**src/rtl/code_fetch_pkg.sv**
```systemverilog
// Shared types and constants for the bytecode fetch stage.
// Provides the fetch FSM state enum, opcode constants and the PUSHn width decoder.
// Imported by the interface, the accumulator and the fetch top.
package code_fetch_pkg;

  localparam int unsigned DATA_W = 256;  // PUSH immediate word
  localparam int unsigned LEN_W  = 6;    // holds 0..33

  localparam logic [7:0] OP_STOP   = 8'h00;
  localparam logic [7:0] OP_PUSH0  = 8'h5F;
  localparam logic [7:0] OP_PUSH32 = 8'h7F;

  typedef enum logic [2:0] {
    ST_IDLE = 3'd0,
    ST_OP   = 3'd1,
    ST_DEC  = 3'd2,
    ST_DATA = 3'd3,
    ST_HOLD = 3'd4
  } fetch_state_e;

  // Number of immediate bytes following a PUSH opcode (0 for PUSH0 and non-PUSH).
  function automatic logic [LEN_W-1:0] push_bytes(input logic [7:0] opcode);
    logic [7:0]       diff;
    logic [LEN_W-1:0] n;
    diff = opcode - OP_PUSH0;
    n    = '0;
    if (opcode >= OP_PUSH0 && opcode <= OP_PUSH32) begin
      n = diff[LEN_W-1:0];
    end
    return n;
  endfunction

endpackage

```
**src/rtl/code_fetch_if.sv**
```systemverilog
// Handshake bundle for code_fetch: pc request, code memory read port, instruction output.
// Ports: req_valid/req_pc/req_ready, flush, mem_rd/mem_addr/mem_rdata,
//        out_valid/out_ready/out_opcode/out_data/out_pc/out_len.
// slave = fetch unit side, master = requester / memory / consumer side.
interface code_fetch_if #(
  parameter int unsigned ADDR_W = 16
);
  import code_fetch_pkg::*;

  logic                 req_valid;
  logic [ADDR_W-1:0]    req_pc;
  logic                 req_ready;
  logic                 flush;

  logic                 mem_rd;
  logic [ADDR_W-1:0]    mem_addr;
  logic [7:0]           mem_rdata;

  logic                 out_valid;
  logic                 out_ready;
  logic [7:0]           out_opcode;
  logic [DATA_W-1:0]    out_data;
  logic [ADDR_W-1:0]    out_pc;
  logic [LEN_W-1:0]     out_len;

  modport slave (
    input  req_valid, req_pc, flush, mem_rdata, out_ready,
    output req_ready, mem_rd, mem_addr, out_valid, out_opcode, out_data, out_pc, out_len
  );

  modport master (
    output req_valid, req_pc, flush, mem_rdata, out_ready,
    input  req_ready, mem_rd, mem_addr, out_valid, out_opcode, out_data, out_pc, out_len
  );

endinterface

```
**src/rtl/code_fetch_shifter.sv**
```systemverilog
// Purpose: 256-bit big-endian byte accumulator for PUSH immediates.
// Latency: data_o reflects clear_i/shift_i one cycle after they are asserted.
// Backpressure: none; holds its value whenever neither clear_i nor shift_i is set.
// Ports: clk, rst (async, active-high), clear_i, shift_i, byte_i[7:0], data_o[255:0].
module code_fetch_shifter
  import code_fetch_pkg::*;
(
  input  logic              clk,
  input  logic              rst,
  input  logic              clear_i,
  input  logic              shift_i,
  input  logic [7:0]        byte_i,
  output logic [DATA_W-1:0] data_o
);

  logic [DATA_W-1:0] data_q;

  // First captured byte ends up most significant, so PUSHk lands in bits [8k-1:0].
  always_ff @(posedge clk or posedge rst) begin
    if (rst) begin
      data_q <= '0;
    end else if (clear_i) begin
      data_q <= '0;
    end else if (shift_i) begin
      data_q <= {data_q[DATA_W-9:0], byte_i};
    end
  end

  assign data_o = data_q;

endmodule

```
**src/rtl/code_fetch.sv**
```systemverilog
// Purpose: fetch one EVM instruction (opcode + PUSH immediate) from byte-wide sync code memory.
// Latency: accept -> out_valid is 2 cycles, plus 1 per PUSH immediate byte (PUSH32: 34).
// Backpressure: outputs held in HOLD until out_ready; new requests only accepted in IDLE.
// Ports: clk, rst (async, active-high), bus (code_fetch_if.slave: request, memory, output).
module code_fetch
  import code_fetch_pkg::*;
#(
  parameter int unsigned CODE_SIZE = 24576,
  parameter int unsigned ADDR_W    = 16
) (
  input  logic         clk,
  input  logic         rst,
  code_fetch_if.slave  bus
);

  // One extra bit so pc+k past the top of the address space counts as out of range.
  localparam logic [ADDR_W:0] CODE_LIMIT = (ADDR_W+1)'(CODE_SIZE);

  fetch_state_e       state_q, state_d;
  logic [ADDR_W-1:0]  pc_q, pc_d;
  logic [7:0]         opcode_q, opcode_d;
  logic [LEN_W-1:0]   len_q, len_d;
  logic [LEN_W-1:0]   n_q, n_d;
  logic [LEN_W-1:0]   cnt_q, cnt_d;     // index of the immediate byte captured this DATA cycle
  logic               inr_q, inr_d;     // the read issued last cycle was in range

  logic               issue;
  logic [LEN_W-1:0]   issue_off;
  logic [ADDR_W:0]    issue_addr;
  logic               issue_inr;
  logic [7:0]         byte_in;
  logic [LEN_W-1:0]   dec_n;
  logic               acc_clear;
  logic               acc_shift;
  logic [DATA_W-1:0]  acc_data;

  // Out-of-range slots read as STOP/zero regardless of what the memory bus carries.
  assign byte_in = inr_q ? bus.mem_rdata : OP_STOP;
  assign dec_n   = push_bytes(byte_in);

  always_comb begin
    state_d   = state_q;
    pc_d      = pc_q;
    opcode_d  = opcode_q;
    len_d     = len_q;
    n_d       = n_q;
    cnt_d     = cnt_q;
    issue     = 1'b0;
    issue_off = '0;
    acc_clear = 1'b0;
    acc_shift = 1'b0;

    // flush wins over everything, including a request in the same cycle.
    if (bus.flush) begin
      state_d = ST_IDLE;
    end else begin
      unique case (state_q)
        ST_IDLE: begin
          if (bus.req_valid) begin
            pc_d      = bus.req_pc;
            acc_clear = 1'b1;
            state_d   = ST_OP;
          end
        end
        ST_OP: begin
          issue   = 1'b1;
          state_d = ST_DEC;
        end
        ST_DEC: begin
          opcode_d = byte_in;
          n_d      = dec_n;
          len_d    = dec_n + LEN_W'(1);
          cnt_d    = LEN_W'(1);
          if (dec_n == '0) begin
            state_d = ST_HOLD;
          end else begin
            issue     = 1'b1;
            issue_off = LEN_W'(1);
            state_d   = ST_DATA;
          end
        end
        ST_DATA: begin
          acc_shift = 1'b1;
          if (cnt_q == n_q) begin
            state_d = ST_HOLD;
          end else begin
            issue     = 1'b1;
            issue_off = cnt_q + LEN_W'(1);
            cnt_d     = cnt_q + LEN_W'(1);
          end
        end
        ST_HOLD: begin
          if (bus.out_ready) begin
            state_d = ST_IDLE;
          end
        end
        default: state_d = ST_IDLE;
      endcase
    end
  end

  assign issue_addr = {1'b0, pc_q} + {{(ADDR_W+1-LEN_W){1'b0}}, issue_off};
  assign issue_inr  = issue_addr < CODE_LIMIT;
  assign inr_d      = issue & issue_inr;

  always_ff @(posedge clk or posedge rst) begin
    if (rst) begin
      state_q  <= ST_IDLE;
      pc_q     <= '0;
      opcode_q <= '0;
      len_q    <= '0;
      n_q      <= '0;
      cnt_q    <= '0;
      inr_q    <= 1'b0;
    end else begin
      state_q  <= state_d;
      pc_q     <= pc_d;
      opcode_q <= opcode_d;
      len_q    <= len_d;
      n_q      <= n_d;
      cnt_q    <= cnt_d;
      inr_q    <= inr_d;
    end
  end

  code_fetch_shifter u_shifter (
    .clk     (clk),
    .rst     (rst),
    .clear_i (acc_clear),
    .shift_i (acc_shift),
    .byte_i  (byte_in),
    .data_o  (acc_data)
  );

  assign bus.req_ready  = (state_q == ST_IDLE);
  assign bus.out_valid  = (state_q == ST_HOLD);
  assign bus.mem_rd     = issue & issue_inr;
  assign bus.mem_addr   = issue ? issue_addr[ADDR_W-1:0] : '0;
  assign bus.out_opcode = opcode_q;
  assign bus.out_data   = acc_data;
  assign bus.out_pc     = pc_q;
  assign bus.out_len    = len_q;

endmodule

```
**src/flat_wrapper.sv**
```systemverilog
// flat-port wrapper written by rule: the top's interface ports become plain ports
module code_fetch_flat import code_fetch_pkg::*;
#(
  parameter int unsigned CODE_SIZE = 24576,
  parameter int unsigned ADDR_W    = 16
)
  (clk, rst, bus_req_valid, bus_req_pc, bus_flush, bus_mem_rdata, bus_out_ready, bus_req_ready, bus_mem_rd, bus_mem_addr, bus_out_valid, bus_out_opcode, bus_out_data, bus_out_pc, bus_out_len);
  code_fetch_if #(.ADDR_W(ADDR_W)) bus_i ();
  input  logic clk;
  input  logic rst;
  input wire logic [$bits(bus_i.req_valid)-1:0] bus_req_valid;
  input wire logic [$bits(bus_i.req_pc)-1:0] bus_req_pc;
  input wire logic [$bits(bus_i.flush)-1:0] bus_flush;
  input wire logic [$bits(bus_i.mem_rdata)-1:0] bus_mem_rdata;
  input wire logic [$bits(bus_i.out_ready)-1:0] bus_out_ready;
  output wire logic [$bits(bus_i.req_ready)-1:0] bus_req_ready;
  output wire logic [$bits(bus_i.mem_rd)-1:0] bus_mem_rd;
  output wire logic [$bits(bus_i.mem_addr)-1:0] bus_mem_addr;
  output wire logic [$bits(bus_i.out_valid)-1:0] bus_out_valid;
  output wire logic [$bits(bus_i.out_opcode)-1:0] bus_out_opcode;
  output wire logic [$bits(bus_i.out_data)-1:0] bus_out_data;
  output wire logic [$bits(bus_i.out_pc)-1:0] bus_out_pc;
  output wire logic [$bits(bus_i.out_len)-1:0] bus_out_len;
  assign bus_i.req_valid = bus_req_valid;
  assign bus_i.req_pc = bus_req_pc;
  assign bus_i.flush = bus_flush;
  assign bus_i.mem_rdata = bus_mem_rdata;
  assign bus_i.out_ready = bus_out_ready;
  assign bus_req_ready = bus_i.req_ready;
  assign bus_mem_rd = bus_i.mem_rd;
  assign bus_mem_addr = bus_i.mem_addr;
  assign bus_out_valid = bus_i.out_valid;
  assign bus_out_opcode = bus_i.out_opcode;
  assign bus_out_data = bus_i.out_data;
  assign bus_out_pc = bus_i.out_pc;
  assign bus_out_len = bus_i.out_len;
  code_fetch #(.CODE_SIZE(CODE_SIZE), .ADDR_W(ADDR_W)) u_core (.clk(clk), .rst(rst), .bus(bus_i));
endmodule
```
**config.mk**
```make
export PLATFORM = asap7
export DESIGN_NAME = code_fetch_flat
export DESIGN_NICKNAME = d
export VERILOG_FILES = /design/src/rtl/code_fetch_pkg.sv /design/src/rtl/code_fetch_if.sv /design/src/rtl/code_fetch_shifter.sv /design/src/rtl/code_fetch.sv /design/src/flat_wrapper.sv
export SDC_FILE = /design/constraint.sdc
export NUM_CORES = 1
export LEC_CHECK = 0
export ABC_AREA = 1
export BUFFER_PORTS_ARGS = -buffer_cell BUFx2_ASAP7_75t_R
export CELL_PAD_IN_SITES_DETAIL_PLACEMENT = 0
export CELL_PAD_IN_SITES_GLOBAL_PLACEMENT = 2
export CORE_MARGIN = 1.2
export CORE_UTILIZATION = 37
export CORNER = BC
export DETAILED_ROUTE_END_ITERATION = 10
export GPL_TIMING_DRIVEN = 0
export PLACE_DENSITY = 0.84
export SYNTH_ARGS = -nofsm -noshare
export SYNTH_HDL_FRONTEND = slang
export SYNTH_HIERARCHICAL = 1
export SYNTH_MINIMUM_KEEP_SIZE = 0
export SYNTH_SLANG_ARGS = --single-unit
```
**constraint.sdc**
```tcl
# times in ps, capacitances in fF
create_clock -name clk -period 830 [get_ports clk]
set_input_delay 166 -clock clk [delete_from_list [all_inputs] [get_ports clk]]
set_output_delay 166 -clock clk [all_outputs]
set_load 0.5 [all_outputs]
```
---- Word level (Yosys, flattened, before mapping) ----
Index checks and enable logic that the tools add are counted.
word-level totals
  bits in registers ....................... 302
  bits of input ports ..................... 29
  output and inout port bits .............. 305
  logic and storage cells ................. 61
operators by class
  $add $sub $neg .......................... 4
  $lt $le $gt $ge ......................... 3
  equal/unequal tests ..................... 9
  mux-type cells .......................... 26
  bitwise operators ....................... 2
  reduce and logical (&&, ||, !) cells .... 9
operators by type and width
  kind                    number
  $mux W256               2
  $mux W6                 4
  $pmux W6 S2             2
  $add A16 B6 Y17         1
  $lt A17 B15 Y1 const B  1
  $mux W16                1
  $mux W3                 5
  $pmux W3 S5             1
  $add A6 B1 Y6 const B   2
  $mux W1                 9
  $reduce_and A3 Y1       3
  $ge A8 B7 Y1 const B    1
  $le A8 B7 Y1 const B    1
  $mux W8                 1
  $eq A3 B2 Y1 const B    2
  $eq A6 B6 Y1            1
  $logic_not A6 Y1        1
  $ne A3 B3 Y1 const B    2
  $sub A6 B5 Y6 const B   1
  $reduce_bool A2 Y1      2
  $eq A3 B1 Y1 const B    1
  $eq A3 B3 Y1 const B    1
  $logic_not A3 Y1        1
  $ne A3 B2 Y1 const B    1
  6 further kinds         6

---- Depth between registers and ports, before layout ----
Gate-level depths: netlist of the first run.
  depth after elaboration ................. 11
  mapped depth ............................ 17
  mapped depth without buffers ............ 16

---- Cells and area by module ----
The synthesis of the first run kept the hierarchy.
by module, submodules not included
  module              instances  cells each  area an instance (um2)  sequential area each (um2)
  code_fetch_shifter  1          1381        190.619                 97.044
  code_fetch          1          410         51.234                  17.438

---- Worst setup path before layout of the first run ----
OpenSTA, ideal clock, no wires.
  kind .................................... input to output
  from .................................... input bus_mem_rdata[7]
  to ...................................... output bus_mem_addr[14]
  arrival ................................. 399.0 ps
  required time ........................... 664.0 ps
  setup slack ............................. 265.0 ps
  cell stages on the path ................. 14
  path buffers ............................ 0
  cells stage by stage .................... INVx1 > AND3x1 > NAND2x1 > OR4x1 > INVx1 > OA21x2 > FAx1 > INVx1 > NAND3x1 > OAI21x1 > AOI21x1 > NOR2x2 > XOR2x2 > AND2x4
between the ends
  word-level cells in the longest chain between the ends .. 10
  elaborated cells between the ends (all ways) .. 14
  those cells by class .................... add/sub (1); order compare (2); mux (9); reduce/logical (2)
ends and longest elaborated chain
  item                                                 line                  RTL
  start, declared                                      flat_wrapper.sv:14    input wire logic [$bits(bus_i.mem_rdata)-1:0] bus_mem_rdata;
  $mux W8 *                                            code_fetch.sv:38      assign byte_in = inr_q ? bus.mem_rdata : OP_STOP;
  $ge A8 B7 Y1 / $le A8 B7 Y1 (equally long branches)  code_fetch_pkg.sv:27  if (opcode >= OP_PUSH0 && opcode <= OP_PUSH32) begin
  $logic_and A1 B1 Y1 *                                code_fetch_pkg.sv:27
  $mux W6 *                                            code_fetch_pkg.sv:27
  $logic_not A6 Y1 *                                   code_fetch.sv:74      if (dec_n == '0) begin
  $mux W1                                              code_fetch.sv:74
  $pmux W6 S2                                          code_fetch.sv:57      unique case (state_q)
  $mux W6                                              code_fetch.sv:54      if (bus.flush) begin
  $add A16 B6 Y17                                      code_fetch.sv:102     assign issue_addr = {1'b0, pc_q} + {{(ADDR_W+1-LEN_W){1'b0}}, issue_off};
  $mux W16 *                                           code_fetch.sv:138     assign bus.mem_addr = issue ? issue_addr[ADDR_W-1:0] : '0;
  end, declared                                        flat_wrapper.sv:18    output wire logic [$bits(bus_i.mem_addr)-1:0] bus_mem_addr;
Mark *: on every way between the ends. The rest lies on a longest branch, timed or not.

---- Worst setup path in the final report of the first run ----
  from .................................... input bus_mem_rdata[7]
  to ...................................... output bus_mem_rd
between the ends
  word-level cells in the longest chain between the ends .. 11
  elaborated cells between the ends (all ways) .. 15
  those cells by class .................... add/sub (1); order compare (3); mux (8); bitwise (1); reduce/logical (2)
ends and longest elaborated chain
  item                                                 line                  RTL
  $mux W8 *                                            code_fetch.sv:38
  $ge A8 B7 Y1 / $le A8 B7 Y1 (equally long branches)  code_fetch_pkg.sv:27
  $logic_and A1 B1 Y1 *                                code_fetch_pkg.sv:27
  $mux W6 *                                            code_fetch_pkg.sv:27
  $logic_not A6 Y1 *                                   code_fetch.sv:74
  $mux W1                                              code_fetch.sv:74
  $pmux W6 S2                                          code_fetch.sv:57
  $mux W6                                              code_fetch.sv:54
  $add A16 B6 Y17                                      code_fetch.sv:102
  $lt A17 B15 Y1                                       code_fetch.sv:103     assign issue_inr = issue_addr < CODE_LIMIT;
  $and A1 B1 Y1 *                                      code_fetch.sv:137     assign bus.mem_rd = issue & issue_inr;
  end, declared                                        flat_wrapper.sv:17    output wire logic [$bits(bus_i.mem_rd)-1:0] bus_mem_rd;
Marked as above.

==> impl_metrics.toml, run 1 <==
[cts]
clock_sinks = 302
cts_setup_buffers = 0
clk_pin_slew_worst_paths_ps = 15
cts_root_buf = "BUFx8"
clk_latency_ps = 71
h-tree-depth = 1
cts_tree = "built"
clk_path_buf_depth = 3
cts_made_buffers = 18
cts_hold_buf = 0
cts-resized-gates = 0

[yosys]
ys_warn_count = 34
yosysTopAreaCellShare_pct = 47.34
synth_top_area_cell = "DFFASRHQNx1"
synth-seq-area-share_pct = 47.34
netlist_area_um2 = 241.9
synth.distinct_cells = 38
ys_ff_latch = 302
syn-instance-count = 1791
synth_area_per_cell_um2 = 0.1350
synth_flop_cell = "DFFASRHQNx1"
synthArstFlopShare_pct = 100.0
synthTopCellsByArea = "DFFASRHQNx1 47%, NAND2x1 20%, AOI21x1 13%, INVx1 6.0%, NOR2x1 2.6%"

[sta]
skew_ps = 9.277
period_needed_ps = 614.1
setup_tns_ps = 0
period_share_pct = 73.99
hold_violations = 0
slew_headroom_pct = 67.99
drv_slew = 0
fmaxAchievable_mhz = 1628
tightest_slew_ps = 102.4
setup_viol = 0
rsz0062_at_grt = "false"

[worst_setup_path]
r2r_slack_ps = 476
r2r_end = "u_core/inr_q"
crit_type = "primary input to primary output"
critPathArrivalTime_ps = 448
crit-reg2reg-launch = "u_core/inr_q"
slowest_stage = "OR4x1"
start_kind = "primary input"
crit_fanout = 5
critPathTopFamily = "simple AND/OR/NAND/NOR gates"
crit_chain = "BUFx2 -> INVx1 -> AND3x1 -> NAND2x1 -> OR4x1 -> INVx1 -> OA21x2 -> FAx1 -> INVx1 -> NAND3x1 -> OAI21x1 -> AOI21x1 -> NOR2x2 -> XOR2x2 -> AOI21x1 -> BUFx2"
r2r_cells = 14
cp_slowest_stage_delay_ps = 32
cpMostUsedCell = "INVx1"
worst-path-buf-inv = 5
startpoint = "bus_mem_rdata[7]"
required_ps = 664
end_kind = "primary output"

[hold_path]
worstHoldPathCells = 1
hold_start = "u_core/bus.out_len[0]"
hold_class = "register to register"
hold_path_end = "u_core/bus.out_len[0]"

[routing]
avgViaCountPerCell = 6.227
drt-pass1-iter-count = 4
routedWlPerCell_um = 2.176
ant_nets = 0
routed_wl_mm = 5.872
drc = 0
drt_iter0_drc = 258
via_count = 16806

[final_layout]
fill_cells = 3535
fin_nets = 2481
area_growth_pct = 22.20
diodes = 0
drive_gt1_share_pct = 21.27

[power_and_ir_drop]
p_per_area_nw_per_um2 = 3846
peakVddDrop_uv = 1736
power_mw = 1.137
leakage_nw = 151.9

[floorplanning]
die_w_um = 27.97
core_um2 = 646.9
rows = 94
start_util_pct = 37.39
die_y_um = 27.97
dieArea_um2 = 782.1
ios = 334

[global_routing]
grt_util_all_layers_pct = 8.912
grt_max_degree = 59
grt_first_pass_wirelength_mm = 9.060
grt_pass1_vias = 15825
grt-ovfl-total = 0

[place]
port_buffers = 333
place.gp.congestion = 0.5533
place_hpwl_mm = 4.619

[run]
drv_cap = 0

[outcome]
status = "finished, final reports clean"
==> report_power, final <==
part | internal (mW) | switching [mW] | leakage, nW
Sequential | 0.360 | 0.0328 | 30.4
Combinational | 0.116 | 0.191 | 114
Clock | 0.235 | 0.202 | 7.04
Total | 0.711 | 0.426 | 152
==> layout by cell type (no fill, tap or decap), types with 8 or more instances in the layout <==
cell type	Yosys	routed
AND2x2	9	9
BUFx8	0	8
NAND3x1	9	9
DFFASRHQNx1	302	302
AO21x1	48	48
NAND2x1	550	550
BUFx2	86	422
BUFx16f	0	21
NOR2x1	72	72
OA21x2	11	11
AND3x1	23	23
AOI21x1	266	266
INVx1	331	330
TIEHIx1	2	302
BUFx6f	11	11
OAI21x1	15	15
==> cell usage after synthesis, types with 2 or more instances <==
library cell / n
TIEHIx1: 2
OA211x2: 5
NAND2x1: 550
XNOR2x2: 2
AO22x1: 2
XOR2x2: 7
NOR3x1: 7
NOR2x1: 72
NAND2x2: 3
OR4x1: 2
XNOR2x1: 3
OA21x2: 11
INVx1: 331
AOI22x1: 2
AND3x1: 23
NOR2x2: 5
AND2x2: 9
DFFASRHQNx1: 302
OAI21x1: 15
AOI21x1: 266
INVx2: 3
OAI22x1: 2
BUFx2: 86
BUFx6f: 11
BUFx3: 2
NAND3x1: 9
AO21x1: 48
==> per-layer routing <==
layer / wire (um) / part of all wire (%) / GRT usage (%) / vias up
M1: - / - / - / 6370
M2: 2331 / 40 / 20.69 / 9459
M3: 2845 / 48 / 18.17 / 782
M4: 537 / 9.1 / 3.247 / 193
M5: 153 / 2.6 / 1.421 / 2
M6: 3 / 0.051 / 0 / 0
M7: 0 / 0 / 0 / -
==> cell families (layout without fill, tap and decap cells) <==
group	Yosys count	in the layout	synth area share [%]
and+or+nand+nor	686	686	25.75
buffers and inverters	435	807	9.471
AOI/OAI and AO/OA	353	353	16.51
DFF	302	302	47.34
xor gates and xnor gates	12	12	0.8138
other	2	302	0.03617
adders and majority gates	1	1	0.08440
==> metrics by stage <==
step | util (%) | hold slack [ps] | instances | instance area [um^2] | setup WS (ps)
2_1_floorplan | - | 37.90 | 2091 | 255.0 | 176.7
3_3_place_gp | 44.23 | 39.73 | 2660 | 286.1 | -15.04
3_5_place_dp | 44.56 | 39.73 | 2667 | 288.2 | 215.8
4_1_cts | 45.69 | 40.33 | 2699 | 295.6 | 215.0
5_1_grt | 45.69 | 41.45 | 2699 | 295.6 | 201.9
6_report | 45.69 | 40.10 | 2699 | 295.6 | 215.9
==> how the worst max path moves through the flow <==
stage / to / slack (ps) / cells past startpoint
2_1_floorplan: u_core/u_shifter/data_o[0] / 177 / 1
6_report: bus_mem_rd / 216 / 16
5_1_grt: bus_mem_rd / 202 / 15
4_1_cts: bus_mem_rd / 215 / 16
3_3_place_gp: u_core/u_shifter/data_o[206] / -15 / 2
3_5_place_dp: bus_mem_rd / 216 / 16
==> final cells by class <==
type                            instances  area, um^2  share of cell area [%]
Sequential cell                       302       114.5                   38.74
Multi-Input combinational cell       1052       104.4                   35.32
Timing Repair Buffer                  340       26.35                   8.914
Inverter                              335       14.77                   4.997
Tie cell                              302       13.21                   4.469
Buffer                                100       8.165                   2.763
Clock buffer                           28       6.984                   2.363
Tap cell                              236       6.882                   2.328
Clock inverter                          4      0.3353                  0.1135
==> sequential cells by signal, summed over array words and instances, names as in the netlist <==
register,count
u_core/bus.out_opcode,8
u_core/bus.out_pc,16
u_core/n_q,6
u_core/bus.out_len,6
u_core/state_q,3
u_core/u_shifter/data_o,256
u_core/inr_q,1
u_core/cnt_q,6
(Power assumes the default switching activity.)
==> run 2, diff against run 1 <==
CORE_UTILIZATION = 34   (was 37)
PLACE_DENSITY = 0.81   (was 0.84)
clock period = 540 ps   (was 830 ps; I/O delays follow)
==> run 2 against run 1 <==
  * Combinational power is 54% higher
  * Die area is 8.1% higher
  * Hold slack worse by 0.39 ps
  * Setup slack worse by 200 ps
  * Core utilization is 3.7 points lower
  * Design area hardly changed
  * Cell count is 0.37% higher
  * First-iteration DRC count is 6.2% higher
  * Global-route usage is 0.60 points lower
  * Flip-flop and latch count stayed put
  * Critical path type is now register to primary output
  * Critical endpoint unchanged
==> impl_metrics.toml, run 2 (synthesis gave the netlist of run 1 again) <==
[outcome]
status = "finished, final reports clean"

[place]
pre_cts_ws_ps = 39.53
place.gp.congestion = 0.5399
dp.cells = 2675
place_hpwl_mm = 4.661
dpl_cell_area_um2 = 288.0
port_buffers = 333

[sta]
setup_tns_ps = 0
hold_slack_ps = 39.71
drv_slew = 0
period_share_pct = 96.38
period_needed_ps = 520.4
skew_ps = 5.823
slew_headroom_pct = 17.75
fmaxAchievable_mhz = 1921
rsz0062_at_grt = "false"
setup_ws_ps = 19.56
hold_violations = 0
tightest_slew_ps = 263.2
setup_viol = 0

[cts]
clk_path_buf_depth = 3
clock_sinks = 302
cts_root_buf = "BUFx8"
cts_hold_buf = 0
cts_made_buffers = 19
cts_tree = "built"
h-tree-depth = 1
clk_pin_slew_worst_paths_ps = 14
clk_latency_ps = 68

[routing]
via_count = 16816
routedWlPerCell_um = 2.205
drc = 0
ant_nets = 0
routed_wl_mm = 5.973
avgViaCountPerCell = 6.207
drt-pass1-iter-count = 4
drt_iter0_drc = 274

[worst_setup_path]
crit_type = "register to primary output"
critPathArrivalTime_ps = 412
start_kind = "register"
end_kind = "primary output"
crit_fanout = 10
crit_chain = "XOR2x2 -> NOR2x1 -> NAND2x1 -> OAI21x1 -> BUFx6f -> NOR2x2 -> FAx1 -> INVx1 -> NAND3x1 -> OAI21x1 -> AOI21x1 -> NOR2x2 -> XOR2x2 -> AOI21x1 -> BUFx2"
crit-reg2reg-launch = "u_core/cnt_q[2]"
startpoint = "u_core/cnt_q[2]"
cp_slowest_stage_delay_ps = 51
critPathTopFamily = "compound AO/OA/AOI/OAI gates"
required_ps = 432
slowest_stage = "DFFASRHQNx1"
worst-path-buf-inv = 3

[floorplanning]
ios = 334
rows = 98
core_um2 = 704.4
dieArea_um2 = 845.1
die_w_um = 29.07
start_util_pct = 34.33
die_y_um = 29.07

[power_and_ir_drop]
leakage_nw = 151.8
power.share.sequential_pct = 34.6
internal-power_mw = 1.084
power_mw = 1.748
netSwitchingFraction_pct = 37.98
power_frac_clock_pct = 38.4
peakVddDrop_uv = 3004
p_switching_mw = 0.6639
share_comb_of_total_power_pct = 27.0
p_per_area_nw_per_um2 = 5912

[final_layout]
final_cell_mix = "550 x NAND2x1, 422 x BUFx2, 329 x INVx1"
area_growth_pct = 22.26
design_area_um2 = 295.7
diodes = 0
fin_nets = 2483
largest_reg_flops = 256
fin_cells = 2709
drive_gt1_share_pct = 21.32
post-route-util_pct = 41.98
layout_commonest_cell = "NAND2x1"

[global_routing]
grt_first_pass_wirelength_mm = 9.157
grt_pass1_vias = 15900
grt_max_degree = 91
grt-ovfl-total = 0
grt_util_all_layers_pct = 8.311

[hold_path]
hold_class = "register to register"
hold_start = "u_core/bus.out_opcode[1]"

[run]
drv_cap = 0
[run 2: cell types whose count changed in the layout (fill, tap and decap cells not counted)]
cell,before,now
CKINVDCx11,0,1
BUFx12f,1,0
BUFx3,2,5
INVx1,330,329
INVx2,3,4
INVx3,3,1
BUFx8,8,5
BUFx16f,21,20
INVx5,1,3
BUFx12,1,2
[run 2: area by class of cell]
cell class	instances	area, um^2
inverters	335	14.81
well taps	246	7.173
plain buffers	100	8.165
repair buffers	341	26.03
tie cells	302	13.21
flip-flops and latches	302	114.5
clock inverters	5	0.7436
multi-input cells	1052	104.4
clock buffers	26	6.692
fillers	3733	408.7
[run 2: worst paths after layout]
kind / to / slack [ps] / cells after the start
worst min register to register: u_core/bus.out_opcode[1] / 40 / 1
worst max register to register: u_core/inr_q / 196 / 15
max in group asynchronous: u_core/u_shifter/data_o[179] / 309 / 4
worst max-delay path: bus_mem_rd / 20 / 15
min in group asynchronous: u_core/u_shifter/data_o[60] / 50 / 2
worst min-delay path: u_core/bus.out_opcode[1] / 40 / 1
[run 2: metal layers]
layer | wire, um | share of wire [%] | vias up | global-route usage, %
M3 | 2843 | 48 | 748 | 16.56
M2 | 2400 | 40 | 9516 | 19.16
M6 | 0 | 0 | 0 | 0
M7 | 0 | 0 | - | 0
M1 | - | - | 6372 | -
M5 | 144 | 2.4 | 2 | 1.386
M4 | 585 | 9.8 | 178 | 3.590
[run 2: power by group through the flow]
stage / clock network, mW / logic [mW] / registers [mW]
after global routing: 0.710 / 0.498 / 0.607
after floorplan: 0 / 0.376 / 0.610
after CTS: 0.686 / 0.474 / 0.606
final: 0.672 / 0.472 / 0.605
after detailed placement: 0 / 0.472 / 0.617
after global placement: 0 / 0.466 / 0.618
[run 2: what timing repair did]
item,CTS,global route
resized for setup,0,1
setup endpoints to repair,0,9
hold endpoints to repair,0,0
setup buffers,0,3
==> run 3, diff against run 2 <==
--- a/constraint.sdc
+++ b/constraint.sdc
@@ -4,2 +4,2 @@
 set_output_delay 108 -clock clk [all_outputs]
-set_load 0.5 [all_outputs]
+set_load 5 [all_outputs]
==> run 3 against run 2 <==
  * Cell count grew 0.15%
  * Count of clock-buffer cells in the layout unchanged
  * Clock skew is 0.12 ps higher
  * Register-to-register slack improved by 7 ps
  * Power up 4.1%
  * Die area unchanged
  * Via count about the same
  * Maximum frequency is 0.12% lower
  * Sequential share of layout area about the same
  * Largest cell class unchanged
==> impl_metrics.toml, run 3 (synthesis gave the netlist of run 1 again) <==
[floorplanning]
start_util_pct = 34.33
die_w_um = 29.07
core_um2 = 704.4
rows = 98
ios = 334
dieArea_um2 = 845.1
die_y_um = 29.07

[place]
dp.cells = 2675
place_hpwl_mm = 4.661
pre_cts_ws_ps = 32.99
place.gp.congestion = 0.5399
port_buffers = 333
dpl_cell_area_um2 = 288.0

[final_layout]
fin_nets = 2487
layout_commonest_cell = "NAND2x1"
drive_gt1_share_pct = 21.44
fill_cells = 3732
post-route-util_pct = 42.03
diodes = 0
area_growth_pct = 22.40
final_cell_mix = "550 x NAND2x1, 422 x BUFx2, 329 x INVx1"
largest_reg_flops = 256
fin_cells = 2713
design_area_um2 = 296.0

[global_routing]
grt-ovfl-total = 0
grt_util_all_layers_pct = 8.310
grt_max_degree = 91
grt_first_pass_wirelength_mm = 9.156
grt_pass1_vias = 15902

[worst_setup_path]
end_kind = "primary output"
cp_slowest_stage_delay_ps = 56
start_kind = "register"
crit_type = "register to primary output"
slowest_stage = "DFFASRHQNx1"
critPathArrivalTime_ps = 413
crit_chain = "INVx2 -> AND3x1 -> NAND2x1 -> OR4x1 -> INVx1 -> OA21x2 -> FAx1 -> INVx1 -> NAND3x1 -> OAI21x1 -> AOI21x1 -> NOR2x2 -> XOR2x2 -> AOI21x1 -> BUFx2"
crit_fanout = 8
required_ps = 432

[cts]
h-tree-depth = 1
cts_made_buffers = 19
clk_latency_ps = 68
clk_pin_slew_worst_paths_ps = 14
cts_root_buf = "BUFx8"
cts_tree = "built"
clk_path_buf_depth = 3
clock_sinks = 302

[routing]
drt-pass1-iter-count = 4
routedWlPerCell_um = 2.200
ant_nets = 0
drc = 0
routed_wl_mm = 5.968
drt_iter0_drc = 244
avgViaCountPerCell = 6.201
via_count = 16823

[power_and_ir_drop]
leakage_nw = 152.1
peakVddDrop_uv = 3013
p_per_area_nw_per_um2 = 6149

[hold_path]
hold_class = "register to register"

[sta]
fmaxAchievable_mhz = 1919
period_needed_ps = 521.1
setup_viol = 0
slew_headroom_pct = 18.16
hold_violations = 0
skew_ps = 5.942
hold_slack_ps = 39.71
drv_slew = 0
setup_ws_ps = 18.91
period_share_pct = 96.50
tightest_slew_ps = 261.9

[outcome]
status = "finished, final reports clean"

[run]
drv_cap = 0
==> run 3: cell count changes in the layout (fill, tap and decap cells not counted) <==
cell | before | now
BUFx3 | 5 | 9
==> run 3: worst paths after layout <==
| check | start | end | slack, ps | depth (start not counted) |
|---|---|---|---|---|
| min in group asynchronous | rst | u_core/u_shifter/data_o[60] | 49 | 2 |
| worst min-delay path | u_core/bus.out_opcode[1] | u_core/bus.out_opcode[1] | 40 | 1 |
| worst min register to register | u_core/bus.out_opcode[1] | u_core/bus.out_opcode[1] | 40 | 1 |
| worst max register to register | u_core/cnt_q[0] | u_core/inr_q | 203 | 16 |
| max in group asynchronous | rst | u_core/u_shifter/data_o[179] | 308 | 4 |
| worst max-delay path | u_core/inr_q | bus_mem_rd | 19 | 15 |
==> run 3: stage by stage <==
step	TNS (ps)	power, mW
after floorplan	0	1.053
after global placement	0	1.152
after detailed placement	0	1.158
after CTS	0	1.834
after global routing	-0.3442	1.889
final	0	1.820
==> run 3: cell type report <==
type	instances	area (um^2)	share of cell area, %
flip-flops and latches	302	114.5	38.67
multi-input cells	1052	104.4	35.26
repair buffers	345	26.38	8.910
inverters	335	14.81	5.004
tie cells	302	13.21	4.462
plain buffers	100	8.165	2.758
well taps	246	7.173	2.423
clock buffers	26	6.692	2.261
clock inverters	5	0.7436	0.2512
==> run 3: timing repair <==
action | in CTS | in global routing
setup endpoints to repair | 3 | 6
hold buffers | 0 | 0
pin swaps | 1 | 2
resized for setup | 1 | 0
setup buffers | 1 | 6
==> run 3: power breakdown <==
part	internal, mW	switching [mW]
combinational	0.183	0.361
clock	0.353	0.319
sequential	0.554	0.0507
==> run 3: per-layer routing <==
metal	up-vias	track usage [%]	wire (um)
M5	2	1.386	143
M1	6380	-	-
M6	0	0	0
M7	-	0	0
M3	750	16.56	2842
M4	178	3.590	590
M2	9513	19.16	2391
==> run 3: worst max-delay path, delay by kind of cell, from the launching register on <==
kind / cells / cell delay (ps)
compound gates: 4 / 70
xor+xnor: 1 / 30
fa+ha+maj: 1 / 19
buf+inv: 4 / 65
flops: 1 / 56
simple gates: 5 / 99
